--- config.mk ---
export PLATFORM = asap7
export DESIGN_NAME = load_store_unit
export DESIGN_NICKNAME = d
export VERILOG_FILES = /design/src/rtl/load_store_unit.sv
export SDC_FILE = /design/constraint.sdc
export NUM_CORES = 1
export LEC_CHECK = 0
export BUFFER_PORTS_ARGS = -buffer_cell BUFx2_ASAP7_75t_R
export CORE_UTILIZATION = 45
export CORNER = BC
export CTS_BUF_LIST = BUFx2_ASAP7_75t_R
export DETAILED_ROUTE_END_ITERATION = 16
export PLACE_DENSITY = 0.84
export SYNTH_ARGS = -nofsm -noshare
export SYNTH_HDL_FRONTEND = slang
export SYNTH_SLANG_ARGS = --single-unit
--- constraint.sdc ---
# times in ps, capacitances in fF
create_clock -name clk -period 190 [get_ports clk]
set_input_delay 9.5 -clock clk [delete_from_list [all_inputs] [get_ports clk]]
set_output_delay 9.5 -clock clk [all_outputs]
set_load 1 [all_outputs]
--- src/rtl/load_store_unit.sv ---
// load_store_unit: RV32 load/store sequencer between a CPU request/response port and a single-cycle memory.
// Optional build macro LSU_MISALIGNED_SPLIT_EN splits misaligned halfword/word accesses into byte accesses.
typedef enum logic [1:0] {BYTE = 2'd0, HALFWORD = 2'd1, WORD = 2'd2} tsize_e;

module load_store_unit #(
    parameter int AW = 32
) (
    input  logic          clk,
    input  logic          rst,
    input  logic          req_valid,
    output logic          req_ready,
    input  logic          req_write,
    input  logic [2:0]    req_funct3,
    input  logic [31:0]   req_addr,
    input  logic [31:0]   req_wdata,
    output logic          resp_valid,
    input  logic          resp_ready,
    output logic [31:0]   resp_rdata,
    output logic          resp_error,
    output logic [AW-1:0] mem_address,
    output tsize_e        mem_tsize,
    output logic          mem_write,
    output logic [31:0]   mem_write_data,
    input  logic [31:0]   mem_data,
    input  logic          mem_rerror,
    input  logic          mem_werror
);
    typedef enum logic [2:0] {IDLE, LOAD, STORE, SCHECK, RESP} state_e;
    state_e        state_q, state_d;
    logic [2:0]    funct3_q, funct3_d;
    logic [31:0]   wdata_q, wdata_d, rdata_q, rdata_d;
    logic          err_q, err_d;
    logic [AW-1:0] addr_q, addr_d;
    tsize_e        tsize_q, tsize_d;
    logic          accept, illegal, misaligned, bad, last;
    logic [31:0]   load_raw, load_ext;

    assign accept     = req_valid && req_ready;
    assign illegal    = req_write ? (req_funct3[2] || req_funct3[1:0] == 2'b11)
                                  : (req_funct3 == 3'b011 || req_funct3[2:1] == 2'b11);
    assign misaligned = (req_funct3[1:0] == 2'b01 && req_addr[0]) ||
                        (req_funct3[1:0] == 2'b10 && req_addr[1:0] != 2'b00);

`ifdef LSU_MISALIGNED_SPLIT_EN
    logic [1:0]  cnt_q, cnt_d, top;
    logic [23:0] asm_q, asm_d;
    logic        split_q, split_d;
    logic [7:0]  wbyte;

    // Byte k of a split access is the k-th most significant byte of the right-aligned value.
    assign top            = funct3_q[1] ? 2'd3 : 2'd1;
    assign last           = !split_q || cnt_q == top;
    assign bad            = illegal;
    assign wbyte          = 8'(wdata_q >> {top - cnt_q, 3'b000});
    assign load_raw       = split_q ? {asm_q, mem_data[7:0]} : mem_data;
    assign mem_write_data = split_q ? {24'd0, wbyte} : wdata_q;

    always_ff @(posedge clk or posedge rst) begin
        if (rst) begin
            cnt_q   <= '0;
            asm_q   <= '0;
            split_q <= 1'b0;
        end else begin
            cnt_q   <= cnt_d;
            asm_q   <= asm_d;
            split_q <= split_d;
        end
    end
`else
    assign last           = 1'b1;
    assign bad            = illegal || misaligned;
    assign load_raw       = mem_data;
    assign mem_write_data = wdata_q;
`endif

    assign load_ext = funct3_q[1] ? load_raw :
                      funct3_q[0] ? {{16{~funct3_q[2] & load_raw[15]}}, load_raw[15:0]} :
                                    {{24{~funct3_q[2] & load_raw[7]}}, load_raw[7:0]};

    always_ff @(posedge clk or posedge rst) begin
        if (rst) state_q <= IDLE;
        else     state_q <= state_d;
    end

    always_comb begin
        state_d = state_q;
        case (state_q)
            IDLE:    state_d = !accept ? IDLE : bad ? RESP : req_write ? STORE : LOAD;
            LOAD:    state_d = last ? RESP : LOAD;
            STORE:   state_d = last ? SCHECK : STORE;
            SCHECK:  state_d = RESP;
            RESP:    state_d = resp_ready ? IDLE : RESP;
            default: state_d = IDLE;
        endcase
    end

    always_comb begin
        req_ready  = state_q == IDLE;
        resp_valid = state_q == RESP;
        mem_write  = state_q == STORE;
    end

    assign resp_rdata  = rdata_q;
    assign resp_error  = err_q;
    assign mem_address = addr_q;
    assign mem_tsize   = tsize_q;

    always_comb begin
        funct3_d = funct3_q;
        wdata_d  = wdata_q;
        rdata_d  = rdata_q;
        err_d    = err_q;
        addr_d   = addr_q;
        tsize_d  = tsize_q;
`ifdef LSU_MISALIGNED_SPLIT_EN
        cnt_d    = cnt_q;
        asm_d    = asm_q;
        split_d  = split_q;
`endif
        if (accept) begin
            funct3_d = req_funct3;
            wdata_d  = req_wdata;
            rdata_d  = '0;
            err_d    = bad;
            // Rejected requests never reach memory, so the memory-side address stays put.
            if (!bad) begin
                addr_d  = req_addr[AW-1:0];
`ifdef LSU_MISALIGNED_SPLIT_EN
                tsize_d = misaligned ? BYTE : tsize_e'(req_funct3[1:0]);
`else
                tsize_d = tsize_e'(req_funct3[1:0]);
`endif
            end
`ifdef LSU_MISALIGNED_SPLIT_EN
            cnt_d   = '0;
            asm_d   = '0;
            split_d = misaligned && !illegal;
`endif
        end
        if (state_q == LOAD) begin
            err_d = err_q || mem_rerror;
            if (last) rdata_d = (err_q || mem_rerror) ? '0 : load_ext;
        end
        if (state_q == SCHECK) err_d = err_q || mem_werror;
`ifdef LSU_MISALIGNED_SPLIT_EN
        // werror trails each byte write by one cycle; the final byte's flag lands in SCHECK.
        if (state_q == STORE && cnt_q != 2'd0) err_d = err_q || mem_werror;
        if ((state_q == LOAD || state_q == STORE) && split_q) begin
            cnt_d = last ? 2'd0 : cnt_q + 2'd1;
            if (!last) addr_d = addr_q + AW'(1);
            if (state_q == LOAD) asm_d = {asm_q[15:0], mem_data[7:0]};
        end
`endif
    end

    always_ff @(posedge clk or posedge rst) begin
        if (rst) begin
            funct3_q <= '0;
            wdata_q  <= '0;
            rdata_q  <= '0;
            err_q    <= 1'b0;
            addr_q   <= '0;
            tsize_q  <= BYTE;
        end else begin
            funct3_q <= funct3_d;
            wdata_q  <= wdata_d;
            rdata_q  <= rdata_d;
            err_q    <= err_d;
            addr_q   <= addr_d;
            tsize_q  <= tsize_d;
        end
    end
endmodule

==> impl_metrics.py, run 1 <==
metrics = {
    "drt": {
        "ant_nets": 0,
        "vias": 6828,
        "first_pass_iters": 4,
        "m4WireLength_um": 278,
        "drt-m2-wl_um": 634,
        "vias_per_cell": 6.05,
        "drtIter0Drc": 249,
        "dr_wl_m3_um": 1080,
        "drc": 0,
        "wl_um": 2120,
        "post_drt_wl_per_cell_um": 1.88,
    },
    "logic_synthesis": {
        "yosysUniqueCellTypes": 25,
        "synthCells": 461,
        "synth_area_um2": 69.8,
        "synth_top_area_cell": "DFFASRHQNx1",
        "synth-seq-area-share": 0.570,
        "synth_top_area_share": 0.570,
        "avgSynthCellArea_um2": 0.151,
        "yosys_register_bits": 105,
        "synth_area_leaders": "DFFASRHQNx1 57%, OA21x2 10%, AO22x1 9.0%",
        "yosysWarnings": 1,
    },
    "clocking": {
        "cts_tree": "built",
        "clk_pin_slew_worst_paths_ps": 35,
        "cts_made_buffers": 9,
        "htreeDepth": 3,
        "clock-sinks": 105,
        "clockRootBuffer": "BUFx2",
        "cts_buffer_depth": 2,
        "worstSkewPairLatency_ps": 51,
    },
    "timing": {
        "fin_crit_sh": 0.973,
        "finalCriticalPeriod_ps": 185,
        "drv_slew": 0,
        "holdWs_ps": 4.00,
        "finalHoldViolCount": 0,
        "final.setup.tns_ps": 0,
        "setup_violations": 0,
        "fmax_mhz": 5410,
        "tightest_slew_ps": 80.7,
        "grt_setup_unrepaired": "false",
        "clock_skew_ps": 4.45,
        "relSlewSlack": 0.748,
    },
    "cells_and_area": {
        "nets": 1139,
        "utilization": 0.742,
        "final_area_um2": 112,
        "area_delta_synth_final_pct": 60.5,
        "antenna_cells": 0,
        "drive_above_1_share": 0.583,
    },
    "placed_design": {
        "gp_congestion": 0.616,
        "postPlaceCellArea_um2": 91.9,
        "io_buffers": 207,
        "dp_hpwl_um": 1260,
    },
    "worst_setup_path": {
        "crit_path_end_kind": "flip-flop",
        "slowest_stage": "DFFASRHQNx1",
        "crit_required_ps": 228,
        "cp_max_fo": 14,
        "path_class": "flip-flop to flip-flop",
        "max_stage_delay_ps": 48,
        "crit_path_frequent_cell": "BUFx3",
        "crit_chain": "BUFx3, NAND3x2, AO211x2, BUFx3, OR2x2, OA21x2",
        "worstSetupStartpointType": "flip-flop",
        "cp_data_arrival_time_ps": 223,
    },
    "floorplanning": {
        "pin_count": 208,
        "die_area_um2": 209,
        "start_util": 0.463,
        "rows": 45,
        "fp.dieW_um": 14.5,
        "dieHeight_um": 14.5,
        "core-area_um2": 151,
    },
    "power": {
        "p_total_mw": 3.50,
        "ir_drop_mv": 8.57,
        "p_per_area_nw_per_um2": 31200,
        "leakagePower_nw": 55.0,
    },
    "global_routing": {
        "first_global_vias": 6402,
        "grtUsagem4": 0.0422,
        "grt_usage": 0.114,
        "grt_pass1_wl_um": 3090,
        "grt-busiest-layer": "M3",
        "grt-ovfl-total": 0,
        "m2_usage": 0.230,
        "grt_max_degree": 44,
        "grtUsagem3": 0.236,
    },
    "worst_hold_path": {
        "min_path_type": "input port to flip-flop",
    },
    "outcome": {
        "status": "finished, final reports clean",
    },
    "run": {
        "maxCapViolations": 0,
    },
}
cells in the mapped netlist (all sizes together):
master / n
AO22: 48
OR3: 34
OA211: 1
AND4: 2
NAND2: 15
AND3: 2
OA33: 1
OR4: 2
AO211: 1
INV: 109
BUF: 25
NOR2: 2
AND2: 5
TIEHI: 1
AO21: 12
NAND3: 1
OA21: 70
DFFASRHQN: 105
AO221: 2
OR2: 23
power breakdown:
part           internal (mW)  switching (mW)
clock                 0.0876           0.276
sequential              1.20           0.135
combinational          0.961           0.836
placed cells by master, fill, tap and decap left out, types with 12 or more instances in the layout:
cell type | synthesis | layout
OR3x1 | 34 | 34
INVx1 | 108 | 106
AO22x1 | 48 | 48
TIEHIx1 | 1 | 105
OR2x2 | 23 | 23
NAND2x1 | 14 | 14
AO21x1 | 12 | 12
DFFASRHQNx1 | 105 | 105
OA21x2 | 70 | 70
BUFx2 | 18 | 474
sequential cells by signal (all words and copies together), names as in the netlist:
name / count
funct3_q: 3
mem_address: 32
mem_tsize: 2
mem_write_data: 32
resp_error: 1
resp_rdata: 32
state_q: 3
cells by family after synthesis:
logic type | share of synthesized area
AO/OA/AOI/OAI | 0.219
AND/OR/NAND/NOR | 0.113
buffers and inverters | 0.0971
flip-flops | 0.570
other | 0.000627
critical path, delay by kind of cell (launching register included):
kind,cells,cell delay [ps]
AO/OA/AOI/OAI,2,44
flip-flops,1,48
AND/OR/NAND/NOR,2,34
buffers and inverters,2,42
final timing paths:
kind                                                  from                            end  slack (ps)  cells past startpoint
worst max-delay path                  state_q[1]$_DFF_PP0_    mem_address[16]$_DFFE_PP0P_           5                      6
worst min-delay path                          req_addr[15]    mem_address[15]$_DFFE_PP0P_           4                      5
worst max register to register        state_q[1]$_DFF_PP0_    mem_address[16]$_DFFE_PP0P_           5                      6
worst min register to register  resp_rdata[12]$_DFFE_PP0P_     resp_rdata[12]$_DFFE_PP0P_          49                      2
max in group asynchronous                              rst      resp_rdata[1]$_DFFE_PP0P_         147                      6
min in group asynchronous                              rst  mem_write_data[9]$_DFFE_PP0P_           8                      6
stage by stage:
step,setup slack (ps),instances
3_3_place_gp,13.2,853
4_1_cts,0.561,1044
5_1_grt,1.44,1128
2_1_floorplan,7.66,565
6_report,5.16,1128
3_5_place_dp,10.7,853
routing by layer:
| layer | vias to the layer above | share of wire |
|---|---|---|
| M1 | 2526 | - |
| M2 | 3571 | 0.30 |
| M3 | 608 | 0.51 |
| M4 | 123 | 0.13 |
| M5 | 0 | 0.059 |
| M6 | 0 | 0 |
| M7 | - | 0 |
area by class of cell:
type,instances,area [um2]
clock buffers,10,0.729
clock inverters,6,0.437
repair buffers,482,35.8
fillers,601,38.9
well taps,90,2.62
inverters,109,4.83
multi-input cells,221,23.2
tie cells,105,4.59
flip-flops and latches,105,39.8
timing repair:
action | in CTS | in global routing
endpoints found under the hold margin | 125 | 55
setup endpoints to repair | 0 | 10
setup buffers | 0 | 2
gates resized for setup | 0 | 2
hold buffers | 175 | 82
(Power assumes the default switching activity.)
==> run 2, diff against run 1 <==
==> constraint.sdc (replaced) <==
# times in ps, capacitances in fF
create_clock -name clk -period 170 [get_ports clk]
set_input_delay 8.5 -clock clk [delete_from_list [all_inputs] [get_ports clk]]
set_output_delay 8.5 -clock clk [all_outputs]
set_load 1 [all_outputs]
==> run 2 against run 1 <==
Effect of this change: the flow now finishes with violations (setup timing); sequential power rose by 13%; wire length grew 6.7%; global-route usage up 0.069 points; cell count increased by 1.6%; clock power rose by 7.4%; clock skew up 0.059 ps; via count rose by 5.3%; total power grew 18%; maximum frequency is 2.8% higher; setup slack got worse by 15 ps; first-iteration DRC count shrank 17%; critical endpoint is now mem_address[2]$_DFFE_PP0P_; largest cell class unchanged; largest power group unchanged.
==> impl_metrics.py, run 2 (synthesis results as in run 1) <==
metrics = {
    "drt": {
        "drt-m2-wl_um": 626,
        "m4WireLength_um": 338,
        "post_drt_wl_per_cell_um": 1.98,
        "vias_per_cell": 6.27,
        "wl_um": 2270,
        "vias": 7187,
        "first_pass_iters": 4,
        "dr_wl_m3_um": 1170,
        "drtIter0Drc": 207,
        "drc": 0,
        "ant_nets": 0,
    },
    "global_routing": {
        "first_global_vias": 6419,
        "grt_max_degree": 67,
        "grt_pass1_wl_um": 3090,
        "grt_usage": 0.115,
        "grt-ovfl-total": 0,
    },
    "floorplanning": {
        "pin_count": 208,
        "fp.dieW_um": 14.5,
        "core-area_um2": 151,
        "dieHeight_um": 14.5,
        "rows": 45,
        "start_util": 0.463,
        "die_area_um2": 209,
    },
    "cells_and_area": {
        "antenna_cells": 0,
        "final_common_cell": "BUFx2",
        "layout.cells.most_common_list": "466 x BUFx2, 105 x INVx1, 105 x DFFASRHQNx1, 105 x TIEHIx1, 70 x OA21x2",
        "nets": 1157,
        "area_delta_synth_final_pct": 66.2,
        "utilization": 0.769,
        "drive_above_1_share": 0.616,
    },
    "timing": {
        "drv_slew": 0,
        "fmax_mhz": 5560,
        "fin_ws_ps": -9.78,
        "finalHoldViolCount": 0,
        "tightest_slew_ps": 121,
        "grt_setup_unrepaired": "true",
        "clock_skew_ps": 4.51,
        "relSlewSlack": 0.623,
        "finalCriticalPeriod_ps": 180,
        "setup_violations": 76,
        "holdWs_ps": 4.17,
        "fin_crit_sh": 1.06,
    },
    "outcome": {
        "status": "complete, but fails checks",
        "violations": "setup timing",
    },
    "worst_setup_path": {
        "cpLargestDelayFamily": "buffers and inverters",
        "cp_max_fo": 8,
        "crit_path_end_kind": "flip-flop",
        "crit_chain": "BUFx3, NAND3x2, AO211x2, BUFx6f, BUFx12f, NAND2x1, OA21x2",
        "crit_buf_inv": 3,
        "slowest_stage": "DFFASRHQNx1",
        "cp_data_arrival_time_ps": 219,
        "worstSetupStartpointType": "flip-flop",
        "max_stage_delay_ps": 48,
        "path_class": "flip-flop to flip-flop",
        "crit_required_ps": 209,
    },
    "worst_hold_path": {
        "min_path_type": "input port to flip-flop",
    },
    "power": {
        "p_per_area_nw_per_um2": 35600,
        "ir_drop_mv": 9.01,
        "leakagePower_nw": 60.5,
    },
    "placed_design": {
        "dp_hpwl_um": 1260,
        "gp_congestion": 0.580,
        "io_buffers": 207,
        "pre_cts_ws_ps": 4.36,
    },
    "clocking": {
        "cts_tree": "built",
        "cts_made_buffers": 9,
        "cts_buffer_depth": 2,
        "clock-sinks": 105,
        "htreeDepth": 3,
        "clockRootBuffer": "BUFx2",
        "worstSkewPairLatency_ps": 50,
        "clk_pin_slew_worst_paths_ps": 33,
    },
    "run": {
        "maxCapViolations": 0,
    },
}
-- run 2: changes by cell type in the layout (fill, tap and decap cells not counted), sizes merged --
cell,delta
INV,-1
NOR2,+3
BUF,+16
-- run 2: repair_timing --
| action | CTS | global route |
|---|---|---|
| gates resized for setup | 5 | 59 |
| gates cloned | 0 | 10 |
| hold buffers | 178 | 73 |
| setup buffers | 7 | 6 |
| hold endpoints to repair | 210 | 59 |
| setup endpoints to repair | 37 | 93 |
| pin swaps | 0 | 4 |
-- run 2: per-layer routing --
layer  GRT usage  vias to the layer above  part of all wire
M7             0                        -                 0
M6             0                        0                 0
M5        0.0481                        0             0.056
M4        0.0422                      136              0.15
M3         0.236                      739              0.52
M2         0.237                     3747              0.28
M1             -                     2565                 -
-- run 2: where the power goes --
| group | switching (mW) | internal, mW | leakage, nW |
|---|---|---|---|
| combinational | 1.01 | 1.23 | 47.7 |
| clock | 0.293 | 0.0979 | 0.658 |
| sequential | 0.163 | 1.34 | 12.1 |
| total | 1.46 | 2.67 | 60.5 |
-- run 2: per-stage QoR --
| stage | area, um2 | total power [mW] | std cells | setup TNS [ps] |
|---|---|---|---|---|
| 3_5_place_dp | 92.3 | 3.33 | 856 | 0 |
| 6_report | 116 | 4.13 | 1146 | -307 |
| 4_1_cts | 107 | 3.85 | 1057 | -35.5 |
| 2_1_floorplan | 74.4 | 2.74 | 565 | -244 |
| 5_1_grt | 116 | 4.25 | 1146 | -675 |
| 3_3_place_gp | 92.3 | 3.30 | 856 | 0 |
-- run 2: worst reg2reg max path, stage delays in order (launching register included) --
cell and delay (ps):
DFFASRHQNx1 48, BUFx3 17, NAND3x2 11, AO211x2 26, BUFx6f 21, BUFx12f 19
NAND2x1 10, OA21x2 17
-- run 2: final timing paths --
| kind | startpoint | endpoint | slack, ps | cells past startpoint |
|---|---|---|---|---|
| max in group asynchronous | rst | mem_address[1]$_DFFE_PP0P_ | 113 | 6 |
| worst min-delay path | req_addr[5] | mem_address[5]$_DFFE_PP0P_ | 4 | 5 |
| worst max-delay path | state_q[1]$_DFF_PP0_ | mem_address[2]$_DFFE_PP0P_ | -10 | 7 |
| min in group asynchronous | rst | resp_rdata[31]$_DFFE_PP0P_ | 9 | 6 |
| worst max register to register | state_q[1]$_DFF_PP0_ | mem_address[2]$_DFFE_PP0P_ | -10 | 7 |
| worst min register to register | resp_rdata[25]$_DFFE_PP0P_ | resp_rdata[25]$_DFFE_PP0P_ | 49 | 2 |
-- run 2: layout make-up --
type / count / area, um2
clock buffers: 11 / 0.802
tie cells: 105 / 4.59
well taps: 90 / 2.62
inverters: 109 / 4.87
flip-flops and latches: 105 / 39.8
repair buffers: 497 / 38.5
multi-input cells: 224 / 24.5
clock inverters: 5 / 0.306
fillers: 628 / 34.9
==> run 3, diff against run 2 <==
==> config.mk (replaced) <==
export PLATFORM = asap7
export DESIGN_NAME = load_store_unit
export DESIGN_NICKNAME = d
export VERILOG_FILES = /design/src/rtl/load_store_unit.sv
export SDC_FILE = /design/constraint.sdc
export NUM_CORES = 1
export LEC_CHECK = 0
export CORE_UTILIZATION = 45
export CORNER = BC
export CTS_BUF_LIST = BUFx2_ASAP7_75t_R
export DETAILED_ROUTE_END_ITERATION = 16
export DONT_BUFFER_PORTS = 1
export PLACE_DENSITY = 0.71
export SYNTH_ARGS = -nofsm -noshare
export SYNTH_HDL_FRONTEND = slang
export SYNTH_SLANG_ARGS = --single-unit
==> run 3 against run 2 <==
Effect of this change: the run ends with hold timing, setup timing unresolved; sequential share of layout area rose by 4.5 points; clock power up 8.7%; sequential power hardly changed; clock-buffer cell count decreased by 2; register-to-register slack gained 3 ps; combinational power shrank 22%; non-clock buffer count decreased by 165; global-route usage shrank 1.9 points; via count fell by 13%; setup slack improved by 3.0 ps; wire length decreased by 9.9%; first-iteration DRC count down 38%; largest cell class unchanged; largest power group unchanged; highest routed layer unchanged.
==> impl_metrics.py, run 3 (synthesis results as in run 1) <==
metrics = {
    "placed_design": {
        "gp_congestion": 0.575,
        "placedCellCount": 654,
        "dp_hpwl_um": 1160,
        "io_buffers": 0,
        "postPlaceCellArea_um2": 77.5,
    },
    "drt": {
        "post_drt_wl_per_cell_um": 2.08,
        "drtIter0Drc": 129,
        "first_pass_iters": 4,
        "wl_um": 2040,
        "drc": 0,
        "vias_per_cell": 6.38,
        "vias": 6250,
        "ant_nets": 0,
    },
    "cells_and_area": {
        "drive_above_1_share": 0.523,
        "antenna_cells": 0,
        "final_common_cell": "BUFx2",
        "layout.cells.most_common_list": "310 x BUFx2, 105 x INVx1, 105 x DFFASRHQNx1, 105 x TIEHIx1, 70 x OA21x2",
        "final_area_um2": 103,
        "area_delta_synth_final_pct": 47.0,
        "nets": 990,
        "utilization": 0.680,
        "finalNonFillerCells": 979,
    },
    "clocking": {
        "cts_made_buffers": 9,
        "clk_pin_slew_worst_paths_ps": 38,
        "clock-sinks": 105,
        "cts_tree": "built",
        "clockRootBuffer": "BUFx2",
        "worstSkewPairLatency_ps": 51,
        "htreeDepth": 3,
        "cts_buffer_depth": 2,
    },
    "timing": {
        "tightest_slew_ps": 80.9,
        "holdWs_ps": -12.5,
        "clock_skew_ps": 3.92,
        "setup_violations": 32,
        "fmax_mhz": 5660,
        "final.setup.tns_ps": -113,
        "grt_setup_unrepaired": "true",
        "fin_crit_sh": 1.04,
        "finalHoldViolCount": 53,
        "drv_slew": 0,
        "fin_ws_ps": -6.80,
        "relSlewSlack": 0.747,
        "finalCriticalPeriod_ps": 177,
    },
    "floorplanning": {
        "pin_count": 208,
        "fp.dieW_um": 14.5,
        "die_area_um2": 209,
        "dieHeight_um": 14.5,
        "rows": 45,
        "core-area_um2": 151,
        "start_util": 0.463,
    },
    "power": {
        "leakagePower_nw": 49.9,
        "p_switching_mw": 1.35,
        "p_sw_frac": 0.367,
        "p_per_area_nw_per_um2": 35800,
        "internal_power_mw": 2.32,
        "power.share.sequential": 0.408,
        "combPwrFrac": 0.477,
        "clkPwrFrac": 0.115,
        "ir_drop_mv": 9.22,
    },
    "worst_setup_path": {
        "worstSetupStartpointType": "flip-flop",
        "r2r_cells": 6,
        "timing.rr.end": "mem_address[28]$_DFFE_PP0P_",
        "cp_data_arrival_time_ps": 215,
        "crit_required_ps": 209,
        "path_class": "flip-flop to flip-flop",
        "cpLargestDelayFamily": "flip-flops",
        "crit_buf_inv": 2,
        "max_stage_delay_ps": 49,
        "ff2ff_setup_slack_ps": -7,
        "crit_path_end_kind": "flip-flop",
        "crit_chain": "BUFx3, NAND3x2, AO211x2, BUFx6f, OR2x2, OA21x2",
        "r2r-start": "state_q[0]$_DFF_PP0_",
        "cp_max_fo": 15,
        "slowest_stage": "DFFASRHQNx1",
    },
    "outcome": {
        "violations": "hold timing, setup timing",
        "status": "complete, but fails checks",
    },
    "worst_hold_path": {
        "min_path_type": "input port to flip-flop",
        "hold_end": "resp_rdata[5]$_DFFE_PP0P_",
        "worstHoldStart": "mem_data[5]",
        "whs_path_depth": 4,
    },
    "global_routing": {
        "first_global_vias": 5055,
        "grt-ovfl-total": 0,
        "grt_pass1_wl_um": 2540,
        "grt_max_degree": 35,
        "grt_usage": 0.0959,
    },
    "run": {
        "maxCapViolations": 0,
    },
}
## run 3: power groups by stage
stage / Sequential [mW] / Combinational (mW) / Clock [mW]
after floorplan: 1.51 / 1.23 / 0
after global placement: 1.52 / 1.40 / 0
after detailed placement: 1.52 / 1.42 / 0
after CTS: 1.49 / 1.58 / 0.424
after global routing: 1.51 / 1.82 / 0.452
final: 1.50 / 1.75 / 0.424
## run 3: worst max-delay path by stage
stage,start,to,slack [ps],cells past startpoint
final,state_q[0]$_DFF_PP0_,mem_address[28]$_DFFE_PP0P_,-7,6
after global routing,state_q[0]$_DFF_PP0_,mem_address[28]$_DFFE_PP0P_,-9,6
after CTS,state_q[2]$_DFF_PP0_,mem_address[10]$_DFFE_PP0P_,-1,7
after detailed placement,state_q[2]$_DFF_PP0_,resp_rdata[24]$_DFFE_PP0P_,3,6
after global placement,state_q[2]$_DFF_PP0_,resp_rdata[21]$_DFFE_PP0P_,6,6
after floorplan,state_q[1]$_DFF_PP0_,mem_address[0]$_DFFE_PP0P_,-11,5
## run 3: timing repair
item                       4_1_cts  5_1_grt
cloned                           0        3
hold endpoints to repair       185      104
resized for setup                6       20
setup endpoints to repair       34       68
pin swaps                        0        3
setup buffers                    3        2
hold buffers                   136      165
## run 3: stage by stage
stage               hold slack [ps]  power [mW]  worst slack (ps)
finish                        -12.5        3.67             -6.80
global route                  -17.7        3.78             -9.19
CTS                           -38.4        3.49             -1.31
detailed placement             10.8        2.94              2.74
global placement               10.5        2.92              6.35
floorplan                      10.4        2.74             -11.2
## run 3: tightest hold or removal path: stages
cell and delay [ps]:
BUFx2 10, BUFx2 12, BUFx2 12, AO22x1 13
## run 3: final cells by class
cell class,count,area [um2]
clock inverters,7,0.554
repair buffers,332,25.6
well taps,90,2.62
multi-input cells,222,23.9
fillers,633,48.3
clock buffers,9,0.656
flip-flops and latches,105,39.8
inverters,109,4.86
tie cells,105,4.59
## run 3: routing by layer
metal	vias up	track usage	wire [um]
M7	-	0	0
M6	0	0	0
M5	0	0.0444	121
M4	118	0.0545	342
M3	657	0.180	1000
M2	3246	0.198	575
M1	2229	-	-
